--- src/rtl/decode_stage.sv ---
// Registered ID/EX decode stage for RV32IM: decodes one instruction per accepted beat into a
// control bundle with valid/ready handshake, load-use stall and flush.
module decode_stage #(
    parameter int unsigned XLEN       = 32,
    parameter bit          ENABLE_M   = 1'b1,
    parameter bit          ENABLE_CSR = 1'b1
) (
    input  logic            clk,
    input  logic            rst_n,
    input  logic            flush,
    input  logic            in_valid,
    output logic            in_ready,
    input  logic [31:0]     in_instr,
    input  logic [XLEN-1:0] in_pc,
    input  logic            ex_load,
    input  logic [4:0]      ex_rd,
    output logic            out_valid,
    input  logic            out_ready,
    output logic [XLEN-1:0] out_pc,
    output logic [4:0]      out_rs1,
    output logic [4:0]      out_rs2,
    output logic [4:0]      out_rd,
    output logic [4:0]      out_alu_ctrl,
    output logic            out_alu_src_a,
    output logic            out_alu_src_b,
    output logic [1:0]      out_wb_src,
    output logic            out_reg_write,
    output logic            out_data_read,
    output logic            out_data_write,
    output logic [3:0]      out_data_strb,
    output logic [2:0]      out_mem_funct3,
    output logic            out_branch,
    output logic            out_jump,
    output logic            out_csr_write,
    output logic [2:0]      out_csr_op,
    output logic            out_illegal
);

    localparam logic [6:0] OpLui    = 7'b0110111;
    localparam logic [6:0] OpAuipc  = 7'b0010111;
    localparam logic [6:0] OpJal    = 7'b1101111;
    localparam logic [6:0] OpJalr   = 7'b1100111;
    localparam logic [6:0] OpBranch = 7'b1100011;
    localparam logic [6:0] OpLoad   = 7'b0000011;
    localparam logic [6:0] OpStore  = 7'b0100011;
    localparam logic [6:0] OpImm    = 7'b0010011;
    localparam logic [6:0] OpReg    = 7'b0110011;
    localparam logic [6:0] OpSystem = 7'b1110011;

    localparam logic [4:0] AluAdd   = 5'd0;
    localparam logic [4:0] AluSub   = 5'd1;
    localparam logic [4:0] AluSll   = 5'd2;
    localparam logic [4:0] AluSra   = 5'd7;
    localparam logic [4:0] AluCopyb = 5'd14;

    typedef struct packed {
        logic [XLEN-1:0] pc;
        logic [4:0]      rs1;
        logic [4:0]      rs2;
        logic [4:0]      rd;
        logic [4:0]      alu_ctrl;
        logic            alu_src_a;
        logic            alu_src_b;
        logic [1:0]      wb_src;
        logic            reg_write;
        logic            data_read;
        logic            data_write;
        logic [3:0]      data_strb;
        logic [2:0]      mem_funct3;
        logic            branch;
        logic            jump;
        logic            csr_write;
        logic [2:0]      csr_op;
        logic            illegal;
    } bundle_t;

    bundle_t    dec, bundle_d, bundle_q;
    logic       out_valid_d, out_valid_q;
    logic [6:0] opcode;
    logic [6:0] funct7;
    logic [2:0] funct3;
    logic [4:0] rs1, rs2, rd;
    logic       illegal;
    logic       uses_rs1, uses_rs2, hazard, accept;

    assign opcode = in_instr[6:0];
    assign rd     = in_instr[11:7];
    assign funct3 = in_instr[14:12];
    assign rs1    = in_instr[19:15];
    assign rs2    = in_instr[24:20];
    assign funct7 = in_instr[31:25];

    function automatic logic [4:0] base_alu(input logic [2:0] f3);
        logic [4:0] r;
        case (f3)
            3'd0:    r = AluAdd;
            3'd1:    r = AluSll;
            3'd2:    r = 5'd3;
            3'd3:    r = 5'd4;
            3'd4:    r = 5'd5;
            3'd5:    r = 5'd6;
            3'd6:    r = 5'd8;
            default: r = 5'd9;
        endcase
        return r;
    endfunction

    function automatic logic [4:0] m_alu(input logic [2:0] f3);
        // MUL..MULHU are 10..13, DIV..REMU are 15..18 (14 is COPYB)
        return f3[2] ? (5'd11 + {2'b00, f3}) : (5'd10 + {2'b00, f3});
    endfunction

    always_comb begin
        dec     = '0;
        illegal = 1'b0;
        case (opcode)
            OpLui: begin
                dec.alu_ctrl  = AluCopyb;
                dec.alu_src_b = 1'b1;
                dec.reg_write = 1'b1;
            end
            OpAuipc: begin
                dec.alu_src_a = 1'b1;
                dec.alu_src_b = 1'b1;
                dec.reg_write = 1'b1;
            end
            OpJal, OpJalr: begin
                dec.alu_src_a = (opcode == OpJal);
                dec.alu_src_b = 1'b1;
                dec.wb_src    = 2'd2;
                dec.reg_write = 1'b1;
                dec.jump      = 1'b1;
            end
            OpBranch: begin
                dec.alu_ctrl = AluSub;
                dec.branch   = 1'b1;
            end
            OpLoad: begin
                dec.alu_src_b  = 1'b1;
                dec.wb_src     = 2'd1;
                dec.reg_write  = 1'b1;
                dec.data_read  = 1'b1;
                dec.mem_funct3 = funct3;
            end
            OpStore: begin
                dec.alu_src_b  = 1'b1;
                dec.data_write = 1'b1;
                dec.mem_funct3 = funct3;
                case (funct3[1:0])
                    2'b00:   dec.data_strb = 4'b0001;
                    2'b01:   dec.data_strb = 4'b0011;
                    2'b10:   dec.data_strb = 4'b1111;
                    default: dec.data_strb = 4'b0000;
                endcase
            end
            OpImm: begin
                dec.alu_src_b = 1'b1;
                dec.reg_write = 1'b1;
                dec.alu_ctrl  = base_alu(funct3);
                if (funct3 == 3'b001) begin
                    illegal = (funct7 != 7'b0000000);
                end else if (funct3 == 3'b101) begin
                    illegal = (funct7 != 7'b0000000) && (funct7 != 7'b0100000);
                    if (funct7[5]) dec.alu_ctrl = AluSra;
                end
            end
            OpReg: begin
                dec.reg_write = 1'b1;
                if (funct7 == 7'b0000000) begin
                    dec.alu_ctrl = base_alu(funct3);
                end else if (funct7 == 7'b0100000 && funct3 == 3'b000) begin
                    dec.alu_ctrl = AluSub;
                end else if (funct7 == 7'b0100000 && funct3 == 3'b101) begin
                    dec.alu_ctrl = AluSra;
                end else if (funct7 == 7'b0000001 && ENABLE_M) begin
                    dec.alu_ctrl = m_alu(funct3);
                end else begin
                    illegal = 1'b1;
                end
            end
            OpSystem: begin
                if (!ENABLE_CSR || funct3[1:0] == 2'b00) begin
                    illegal = 1'b1;
                end else begin
                    dec.wb_src    = 2'd3;
                    dec.reg_write = 1'b1;
                    dec.csr_op    = funct3;
                    // Set/clear forms with a zero source leave the CSR untouched
                    dec.csr_write = (funct3[1:0] == 2'b01) || (rs1 != 5'd0);
                end
            end
            default: illegal = 1'b1;
        endcase
        if (illegal) begin
            dec         = '0;
            dec.illegal = 1'b1;
        end
        if (rd == 5'd0) dec.reg_write = 1'b0;
        dec.pc  = in_pc;
        dec.rs1 = rs1;
        dec.rs2 = rs2;
        dec.rd  = rd;
    end

    assign uses_rs1 = !((opcode == OpLui) || (opcode == OpAuipc) || (opcode == OpJal) ||
                        (opcode == OpSystem && funct3[2]));
    assign uses_rs2 = (opcode == OpReg) || (opcode == OpStore) || (opcode == OpBranch);
    assign hazard   = in_valid && ex_load && (ex_rd != 5'd0) &&
                      (((ex_rd == rs1) && uses_rs1) || ((ex_rd == rs2) && uses_rs2));
    assign in_ready = rst_n && !flush && !hazard && (!out_valid_q || out_ready);
    assign accept   = in_valid && in_ready;

    always_comb begin
        out_valid_d = out_valid_q;
        bundle_d    = bundle_q;
        if (flush) begin
            out_valid_d = 1'b0;
        end else if (accept) begin
            out_valid_d = 1'b1;
            bundle_d    = dec;
        end else if (out_ready) begin
            out_valid_d = 1'b0;
        end
    end

    always_ff @(posedge clk or negedge rst_n) begin
        if (!rst_n) begin
            out_valid_q <= 1'b0;
            bundle_q    <= '0;
        end else begin
            out_valid_q <= out_valid_d;
            bundle_q    <= bundle_d;
        end
    end

    assign out_valid      = out_valid_q;
    assign out_pc         = bundle_q.pc;
    assign out_rs1        = bundle_q.rs1;
    assign out_rs2        = bundle_q.rs2;
    assign out_rd         = bundle_q.rd;
    assign out_alu_ctrl   = bundle_q.alu_ctrl;
    assign out_alu_src_a  = bundle_q.alu_src_a;
    assign out_alu_src_b  = bundle_q.alu_src_b;
    assign out_wb_src     = bundle_q.wb_src;
    assign out_reg_write  = bundle_q.reg_write;
    assign out_data_read  = bundle_q.data_read;
    assign out_data_write = bundle_q.data_write;
    assign out_data_strb  = bundle_q.data_strb;
    assign out_mem_funct3 = bundle_q.mem_funct3;
    assign out_branch     = bundle_q.branch;
    assign out_jump       = bundle_q.jump;
    assign out_csr_write  = bundle_q.csr_write;
    assign out_csr_op     = bundle_q.csr_op;
    assign out_illegal    = bundle_q.illegal;

endmodule

--- config.mk ---
export PLATFORM = asap7
export DESIGN_NAME = decode_stage
export DESIGN_NICKNAME = d
export VERILOG_FILES = /design/src/rtl/decode_stage.sv
export SDC_FILE = /design/constraint.sdc
export NUM_CORES = 1
export LEC_CHECK = 0
export BUFFER_PORTS_ARGS = -buffer_cell BUFx2_ASAP7_75t_R
export CORE_ASPECT_RATIO = 0.75
export CORE_MARGIN = 1
export CORE_UTILIZATION = 57
export CORNER = TC
export CTS_CLUSTER_DIAMETER = 5
export CTS_CLUSTER_SIZE = 14
export DETAILED_ROUTE_END_ITERATION = 10
export PLACE_DENSITY_LB_ADDON = 0.2
export SLEW_MARGIN = 20
export SYNTH_ARGS = -nofsm -noshare
export SYNTH_HDL_FRONTEND = slang
export SYNTH_SLANG_ARGS = --single-unit
--- constraint.sdc ---
# times in ps, capacitances in fF
create_clock -name clk -period 600 [get_ports clk]
set_input_delay 90 -clock clk [delete_from_list [all_inputs] [get_ports clk]]
set_output_delay 90 -clock clk [all_outputs]
set_load 1 [all_outputs]
==> results of run 1 <==
==> layout by cell type, fill, tap and decap left out, types with 3 or more instances in the layout <==
cell type and count:
BUFx2 149, INVx1 90, AND3x1 86, DFFASRHQNx1 73, TIEHIx1 73, AO21x1 54
AND2x2 24, AO21x2 16, NAND2x1 9, BUFx4 9, AND4x1 8, OR3x1 8
OA21x2 7, XNOR2x2 6, OR5x1 5, AOI21x1 5, AO32x1 5, OR4x1 5
AOI221x1 4, XNOR2x1 3, OR2x2 3, BUFx3 3
==> path summary, 6_finish.rpt <==
check | from | end | slack, ps | cells after the start
max in group asynchronous | rst_n | out_alu_src_b | 460 | 2
min in group asynchronous | rst_n | out_rs1[0] | 88 | 2
min reg2reg | out_data_strb[1] | out_data_strb[1] | 73 | 2
max reg2reg | out_valid | out_alu_ctrl[2] | 258 | 6
max | in_instr[5] | out_alu_ctrl[2] | 218 | 8
min | in_pc[12] | out_pc[12] | 44 | 2
==> worst max-delay path, stage by stage <==
cell     delay (ps)
BUFx2            30
AND2x2           33
NAND3x1          20
AND4x1           41
AO221x2          41
BUFx3            70
AND3x1           45
AO31x2           26
==> logic make-up after synthesis <==
group                     after synthesis  synth area share, %
AOI/OAI and AO/OA                     107                 18.8
and+or+nand+nor                       155                 23.0
buffers and inverters                 117                 10.3
xor gates and xnor gates               11                 2.93
DFF                                    73                 44.9
other                                   1               0.0710
==> power breakdown <==
group / switching (mW) / internal [mW] / total, mW
clock: 0.0516 / 0.0476 / 0.0992
sequential: 0.00727 / 0.141 / 0.148
combinational: 0.0640 / 0.0660 / 0.130
total: 0.123 / 0.254 / 0.377
==> through the flow <==
step	worst slack (ps)	power, mW	cell area (sq um)	instances
6_report	218	0.377	77.3	744
5_1_grt	214	0.389	77.3	744
4_1_cts	221	0.378	77.3	744
3_5_place_dp	164	0.281	75.6	729
3_3_place_gp	172	0.279	75.6	729
2_1_floorplan	272	0.234	64.7	536
==> final cells by class <==
class / instances / area [sq um]
tap: 66 / 1.92
sequential: 73 / 27.7
multi-input combinational: 273 / 27.5
inverter: 91 / 3.99
fill: 561 / 29.0
timing repair buffer: 153 / 11.3
tie: 73 / 3.19
clock inverter: 3 / 0.277
clock buffer: 12 / 1.47
==> flip-flops by register name, summed over array words and instances (netlist names) <==
name and cells:
out_rs1 5, out_alu_src_a 1, out_data_read 1, out_jump 1
out_alu_ctrl 5, out_data_strb 3, out_rs2 5, out_alu_src_b 1
out_pc 32, out_mem_funct3 3, out_data_write 1, out_wb_src 2
out_valid 1, out_branch 1, out_csr_op 3, out_rd 5
out_illegal 1, out_reg_write 1, out_csr_write 1
==> per-layer routing <==
metal | vias to the layer above | global-route usage [%] | part of all wire (%)
M3 | 523 | 21.3 | 44
M7 | - | 0 | 0
M4 | 88 | 5.31 | 17
M1 | 1907 | - | -
M6 | 0 | 0 | 0
M5 | 0 | 3.85 | 5.1
M2 | 2727 | 28.1 | 33
==> reports/results.ini, run 1 <==
[drt]
first_pass_iters=4
via_count=5245
first_iter_violations=176
drt_wl_total_um=1490
drc=0
antenna_left=0
wl_m4_um=259
wirelength_m2_um=492
detail_route.vias_per_cell=7.05
wl_m3_um=660
wl_per_cell_um=2.00

[logic_synthesis]
synth_top_cell_by_area=DFFASRHQNx1
seq_area_frac_synth_pct=44.9
netlist.area_leader.share_pct=44.9
synthesis.area_sq_um=61.6
yosysMostFrequentCell=INVx1
ys_types=40
syn_inst=464
yosys-top-cells-count=90 x INVx1, 86 x AND3x1, 73 x DFFASRHQNx1
synth_warnings=1
synth_area_leaders=DFFASRHQNx1 45%, AND3x1 12%, AO21x1 7.7%
synthFlopType=DFFASRHQNx1
avgSynthCellArea_sq_um=0.133
async_flop_share_pct=100
ys_ff_latch=73

[final_layout]
antenna_cells=0
nets=749
fin_util_pct=72.7
syn_to_final_growth_pct=25.5
drive_above_1_share_pct=35.0

[cts]
hold_buffers=0
post-cts-setup-buffers=0
cts_tree=done
cts-root-buf=BUFx4
h-tree-depth=3
cts_resized=0
clk_pin_slew_worst_paths_ps=23
clock_latency_ps=63
cts_buffers=9
clkSinkCount=73
cts_max_path_buffers=2

[die]
ios=150
rows=33
die_x_um=14.0
dieArea_sq_um=154
die_h_um=11.0
initial_utilization_pct=57.9
core_sq_um=106

[worst_setup_path]
critPathMaxFanout=68
endpoint_kind=register
cp-start-kind=primary input
required_ps=645
path_class=primary input to register
cp.arrival_ps=427

[placed_design]
place.gp.congestion=0.572
hpwl_um=1130
port_buffers=149

[grt]
grt-ovfl-total=0
grt_pass1_wl_um=2340
grt_pass1_vias=4836
grt_max_degree=74
grt_use_total_pct=11.8

[timing]
period_minus_slack_ps=382
slew_headroom_pct=30.5
holdWs_ps=44.3
tns_ps=0
finalCritPeriodShare_pct=63.7
hold_viol=0
setup_viol=0
fin_worst_skew_ps=4.44
maxSlewViolCount=0
tightest_slew_ps=222
grt_setup_unrepaired=false
max_freq_mhz=2620

[power_and_ir_drop]
p_leak_nw=54.5
powerDensity_nw_per_um2=4880
ir_worst_vdd_mv=1.51

[worst_hold_path]
hp-class=primary input to register

[run]
drv_cap=0

[outcome]
status=finished clean

Note: power is estimated with default switching activity, not from simulation.
==> run 2: changes to the inputs <==
CORE_UTILIZATION = 53   (was 57)
clock period = 370 ps   (was 600 ps; I/O delays follow)
==> run 2 against run 1 <==
Clock-buffer cell count did not move. Critical path type is now primary input to output pin. Combinational power rose by 62%. Die area rose by 6.3%. Setup slack got worse by 150 ps. First-iteration DRC count rose by 35%.
==> reports/results.ini, run 2 (synthesized netlist as in run 1, its figures left out) <==
[placed_design]
hpwl_um=1100  ; -2.8%
place.gp.congestion=0.594  ; +3.9%
port_buffers=149  ; unchanged
postPlaceCellArea_sq_um=76.2  ; +0.77%
dp_cells=735  ; +0.82%

[cts]
cts-root-buf=BUFx4
cts_buffers=9  ; unchanged
cts_tree=done
clk_pin_slew_worst_paths_ps=25  ; +2 ps
clock_latency_ps=63  ; about the same
h-tree-depth=3  ; unchanged
cts_resized=0  ; unchanged
clkSinkCount=73  ; unchanged
post-cts-setup-buffers=0  ; unchanged
hold_buffers=0  ; unchanged
cts_max_path_buffers=2  ; unchanged

[final_layout]
finalNonFillerCells=751  ; +0.94%
fin_util_pct=68.6  ; -4.1 points
largest_reg_flops=32  ; unchanged
syn_to_final_growth_pct=27.0
final_common_cell=BUFx2
antenna_cells=0  ; unchanged
final_cell_mix=149 x BUFx2, 90 x INVx1, 86 x AND3x1
nets=753  ; +0.53%
fillCellCount=639  ; +14%
drive_above_1_share_pct=35.4  ; +0.48 points
post-route-cell-area_sq_um=78.3  ; +1.2%

[die]
core_sq_um=114  ; +7.2%
die_h_um=11.3  ; +3.0%
die_x_um=14.4  ; +3.2%
dieArea_sq_um=164  ; +6.3%
rows=34  ; +3.0%
initial_utilization_pct=54.0  ; -3.9 points
ios=150  ; unchanged

[power_and_ir_drop]
powerDensity_nw_per_um2=7940  ; +63%
pwr-share-comb_pct=34.0  ; -0.5 points
intPower_uw=417  ; +64%
pwr-share-clk_pct=27.5  ; +1.2 points
ir_worst_vdd_mv=2.13  ; +41%
p_seq_share_pct=38.5  ; -0.7 points
p_leak_nw=55.7  ; +2.2%
switching_share_pct=32.8  ; +0.27 points
p_sw_uw=204  ; +66%

[timing]
fin_worst_skew_ps=3.96  ; -0.481 ps
slew_headroom_pct=38.3  ; +7.7 points
finalCritPeriodShare_pct=83.1
hold_viol=0  ; unchanged
grt_setup_unrepaired=false
tns_ps=0  ; unchanged
period_minus_slack_ps=307
maxSlewViolCount=0  ; unchanged
setup_viol=0  ; unchanged
max_freq_mhz=3250
tightest_slew_ps=198  ; -24.7 ps

[worst_setup_path]
endpoint_kind=output pin
required_ps=315  ; -330 ps
path_class=primary input to output pin
reg2reg_depth=6  ; unchanged
timing.rr.end=out_pc[31]
crit-reg2reg-launch=out_valid
cp-start-kind=primary input
critPathMaxFanout=8  ; -88%
startpoint=in_instr[0]
reg2reg_slack_ps=81  ; -177 ps
endpoint=in_ready
cp.arrival_ps=252  ; -175 ps

[drt]
wl_m4_um=221  ; -15%
antenna_left=0  ; unchanged
drc=0  ; unchanged
drt_wl_total_um=1470  ; -1.1%
detail_route.vias_per_cell=6.96  ; -1.2%
first_pass_iters=4  ; unchanged
via_count=5229  ; -0.31%
wl_per_cell_um=1.96  ; -2.1%
wl_m3_um=625  ; -5.3%
first_iter_violations=237  ; +35%
wirelength_m2_um=555  ; +13%

[grt]
grt_pass1_vias=4803  ; -0.68%
grt-ovfl-total=0  ; unchanged
grt_use_total_pct=10.9  ; -0.86 points
grt_max_degree=75  ; +1.4%
grt_pass1_wl_um=2300  ; -1.5%

[run]
drv_cap=0  ; unchanged

[worst_hold_path]
hp-class=primary input to async pin

[outcome]
status=finished clean

==> run 2: cell count changes in the layout (fill, tap and decap cells not counted) <==
cell and change:
BUFx6f +3, BUFx10 +1, BUFx8 -1, CKINVDCx5p33 +1, INVx6 -1, INVx5 +1
BUFx3 +1
==> run 2: layout make-up <==
| cell class | count | area [sq um] | area share [%] |
|---|---|---|---|
| repair buffers | 157 | 11.8 | 15.1 |
| tie cells | 73 | 3.19 | 4.08 |
| clock buffers | 12 | 1.50 | 1.92 |
| inverters | 91 | 3.99 | 5.11 |
| well taps | 68 | 1.98 | 2.53 |
| flip-flops and latches | 73 | 27.7 | 35.4 |
| clock inverters | 4 | 0.583 | 0.745 |
| multi-input cells | 273 | 27.5 | 35.2 |
==> run 2: critical path, cell delays in order <==
cell	delay [ps]
BUFx2	17
AND2x2	31
AND4x1	46
AND4x1	35
AO21x1	19
AOI221x1	20
BUFx2	27
==> run 2: routing by layer <==
| layer | track usage [%] | part of all wire, % |
|---|---|---|
| M5 | 3.01 | 4.8 |
| M4 | 4.07 | 15 |
| M7 | 0 | 0 |
| M2 | 27.7 | 38 |
| M6 | 0 | 0 |
| M3 | 19.3 | 42 |
==> run 2: per-stage QoR <==
step,hold slack (ps),power (mW),setup slack [ps]
2_1_floorplan,34.3,0.380,76.6
3_3_place_gp,73.5,0.453,40.9
3_5_place_dp,76.2,0.456,34.3
4_1_cts,7.81,0.623,62.8
5_1_grt,4.90,0.644,57.1
6_report,3.10,0.622,62.7
==> run 2: power groups by stage <==
| stage | Combinational (mW) | Sequential [mW] | Clock [mW] |
|---|---|---|---|
| 6_report | 0.211 | 0.239 | 0.171 |
| 5_1_grt | 0.223 | 0.241 | 0.179 |
| 4_1_cts | 0.212 | 0.240 | 0.172 |
| 3_5_place_dp | 0.210 | 0.245 | 0 |
| 3_3_place_gp | 0.208 | 0.245 | 0 |
| 2_1_floorplan | 0.136 | 0.244 | 0 |
==> run 2: worst min-delay path by stage <==
stage,slack (ps),depth (start not counted),to,from
after floorplan,34,0,out_alu_ctrl[0],rst_n
after global placement,73,2,out_data_strb[1],out_data_strb[1]
after detailed placement,76,2,out_data_strb[1],out_data_strb[1]
after CTS,8,2,out_pc[14],in_pc[14]
after global routing,5,2,out_pc[16],in_pc[16]
final,3,2,out_alu_src_a,rst_n
==> run 3: changes to the inputs <==
ABC_AREA = 1   (was not set)
CORE_UTILIZATION = 55   (was 53)
clock period = 300 ps   (was 370 ps; I/O delays follow)
==> run 3 against run 2 <==
The flow now finishes with violations (hold timing). Total power grew 14%. Routed wire length grew 5.2%. Utilization grew 5.7 points. Global-route usage shrank 0.23 points. Setup slack lost 53 ps. Sequential share of layout area shrank 6.3 points. First-iteration DRC count shrank 62%. Clock-buffer cell count is the same. Critical endpoint unchanged. Largest cell class is now multi-input combinational cells.
==> reports/results.ini, run 3 <==
[outcome]
status=complete, but fails checks
violations=hold timing

[logic_synthesis]
seq_area_frac_synth_pct=38.3  ; -6.6 points
synth-simple-area-share_pct=33.0  ; +10 points
avgSynthCellArea_sq_um=0.127  ; -4.6%
synth_top_cell_by_area=DFFASRHQNx1
ys_types=30  ; -25%
ys_ff_latch=73  ; unchanged
yosys-top-cells-count=176 x NAND2x1, 94 x INVx1, 85 x OAI21x1
synth_compound_area_share_pct=16.3  ; -2.5 points
yosysMostFrequentCell=NAND2x1
synth_warnings=1  ; unchanged
netlist.area_leader.share_pct=38.3  ; -6.6 points
synth_fa_ha_area_share_pct=0  ; unchanged
synthFlopType=DFFASRHQNx1
async_flop_share_pct=100  ; unchanged
synth_comb_area_leader=simple AND/OR/NAND/NOR gates
synth_area_leaders=DFFASRHQNx1 38%, NAND2x1 21%, OAI21x1 14%
synthesis.area_sq_um=72.2  ; +17%
syn_inst=570  ; +23%
synthXorXnorAreaFrac_pct=2.44  ; -0.49 points

[cts]
cts_tree=done
cts-root-buf=BUFx4
clkSinkCount=73  ; unchanged
h-tree-depth=3  ; unchanged
cts_buffers=9  ; unchanged
cts_resized=0  ; unchanged
clk_pin_slew_worst_paths_ps=23  ; -2 ps
cts_max_path_buffers=2  ; unchanged
clock_latency_ps=62  ; about the same

[timing]
fin_worst_skew_ps=3.23  ; -0.721 ps
grt_setup_unrepaired=false
maxSlewViolCount=0  ; unchanged
tightest_slew_ps=229  ; +31.4 ps
slew_headroom_pct=28.4  ; -9.8 points
setup_viol=0  ; unchanged
holdWs_ps=-1.41  ; -4.51 ps
finalCritPeriodShare_pct=96.8
worst_slack_ps=9.65  ; -53.0 ps
hold_viol=1  ; +1
period_minus_slack_ps=290
max_freq_mhz=3440

[drt]
detail_route.vias_per_cell=6.05  ; -13%
drc=0  ; unchanged
via_count=5654  ; +8.1%
antenna_left=0  ; unchanged
first_pass_iters=4  ; unchanged
drt_wl_total_um=1550  ; +5.2%
first_iter_violations=89  ; -62%
wl_per_cell_um=1.66  ; -15%

[final_layout]
final_cell_mix=187 x BUFx2, 176 x NAND2x1, 93 x INVx1
finalNonFillerCells=934  ; +24%
drive_above_1_share_pct=32.7  ; -2.7 points
antenna_cells=0  ; unchanged
syn_to_final_growth_pct=31.8
nets=933  ; +24%
largest_reg_flops=32  ; unchanged
final_common_cell=BUFx2

[grt]
grt_pass1_vias=5446  ; +13%
use_m3_pct=20.5  ; +1.2 points
use_m4_pct=4.16  ; +0.083 points
busiest_layer=M2
grt_pass1_wl_um=2510  ; +9.0%
grt_max_degree=74  ; -1.3%
grt-ovfl-total=0  ; unchanged
use_m2_pct=24.9  ; -2.8 points
grt_use_total_pct=10.7  ; -0.23 points

[worst_setup_path]
cp_num_buf_inv=3  ; +1
cp.arrival_ps=245  ; -6 ps
endpoint_kind=output pin
reg2reg_slack_ps=42  ; -39 ps
cpPeakStageDelay_ps=71  ; +24 ps
required_ps=255  ; -59 ps
path_class=register to output pin
crit_family=flip-flops
reg2reg_depth=6  ; unchanged
timing.rr.end=out_pc[21]
critPathMaxFanout=8  ; unchanged
worstPathCellList=OA211x2 -> OAI21x1 -> BUFx6f -> INVx1 -> BUFx2
startpoint=out_valid
slowest_stage=DFFASRHQNx1
crit-reg2reg-launch=out_valid
cp-start-kind=register

[die]
die_h_um=11.9  ; +5.2%
initial_utilization_pct=56.4  ; +2.3 points
ios=150  ; unchanged
dieArea_sq_um=182  ; +11%
core_sq_um=128  ; +12%
rows=36  ; +5.9%
die_x_um=15.2  ; +5.4%

[placed_design]
dp_slack_ps=-9.91  ; -44.2 ps
dp_cells=876  ; +19%
hpwl_um=1200  ; +9.1%
port_buffers=149  ; unchanged
place.gp.congestion=0.564  ; -5.1%

[power_and_ir_drop]
p_leak_nw=70.0  ; +26%
ir_worst_vdd_mv=2.41  ; +13%
powerDensity_nw_per_um2=7460  ; -6.1%

[worst_hold_path]
hp-class=primary input to async pin

[run]
drv_cap=0  ; unchanged

[run 3: cell types whose count changed in the layout (fill, tap and decap cells not counted), sizes merged, moves of 7 or more]
cell and change:
AO21 -64, AND4 -8, BUF +76, INV +7, OAI21 +83, NOR2 +38
NAND2 +167, XOR2 +7, AND3 -78, XNOR2 -7, AND2 -14
[run 3: layout make-up]
cell class              instances  area [sq um]
clock buffers                  12          1.37
clock inverters                 3         0.292
well taps                      72          2.10
repair buffers                233          18.8
multi-input cells             370          37.3
fillers                       692          32.9
inverters                      98          4.40
tie cells                      73          3.19
flip-flops and latches         73          27.7
[run 3: worst max-delay path by stage]
stage,to,cells after the start
after CTS,in_ready,5
after global placement,out_data_strb[0],11
after global routing,in_ready,5
final,in_ready,5
after detailed placement,out_data_strb[0],11
after floorplan,in_ready,11
[run 3: cells by family after synthesis]
logic type	count (synthesis)
other	1
XOR/XNOR	11
buffers and inverters	126
flip-flops	73
AND/OR/NAND/NOR	257
AO/OA/AOI/OAI	102
[run 3: what timing repair did]
| action | 4_1_cts | 5_1_grt |
|---|---|---|
| setup endpoints to repair | 0 | 1 |
| hold buffers | 31 | 6 |
| hold endpoints to repair | 31 | 6 |
| setup buffers | 0 | 6 |
[run 3: worst reg2reg max path, stage delays in order (launching register included)]
cell and delay (ps):
DFFASRHQNx1 71, OA211x2 43, INVx1 20, NOR3x2 25, BUFx24 34, NAND2x1 47, NAND2x1 12
[run 3: power breakdown]
| part | total, mW | switching, mW | internal (mW) |
|---|---|---|---|
| clock network | 0.190 | 0.102 | 0.0879 |
| registers | 0.264 | 0.0104 | 0.254 |
| logic | 0.256 | 0.146 | 0.110 |
| total | 0.710 | 0.258 | 0.452 |
[run 3: through the flow]
| stage | utilization [%] | setup TNS, ps | area [sq um] | total power [mW] |
|---|---|---|---|---|
| after global routing | 74.3 | 0 | 95.1 | 0.737 |
| after detailed placement | 70.5 | -242 | 90.3 | 0.517 |
| after global placement | 70.5 | -43.2 | 90.3 | 0.512 |
| after floorplan | - | 0 | 75.3 | 0.425 |
| after CTS | 73.5 | 0 | 94.2 | 0.710 |
| final | 74.3 | 0 | 95.1 | 0.710 |
[run 3: per-layer routing]
layer / wire length [um] / vias up / part of all wire [%]
M7: 0 / - / 0
M6: 0 / 0 / 0
M5: 80 / 0 / 5.2
M4: 194 / 91 / 13
M3: 724 / 373 / 47
M2: 550 / 2963 / 36
M1: - / 2227 / -
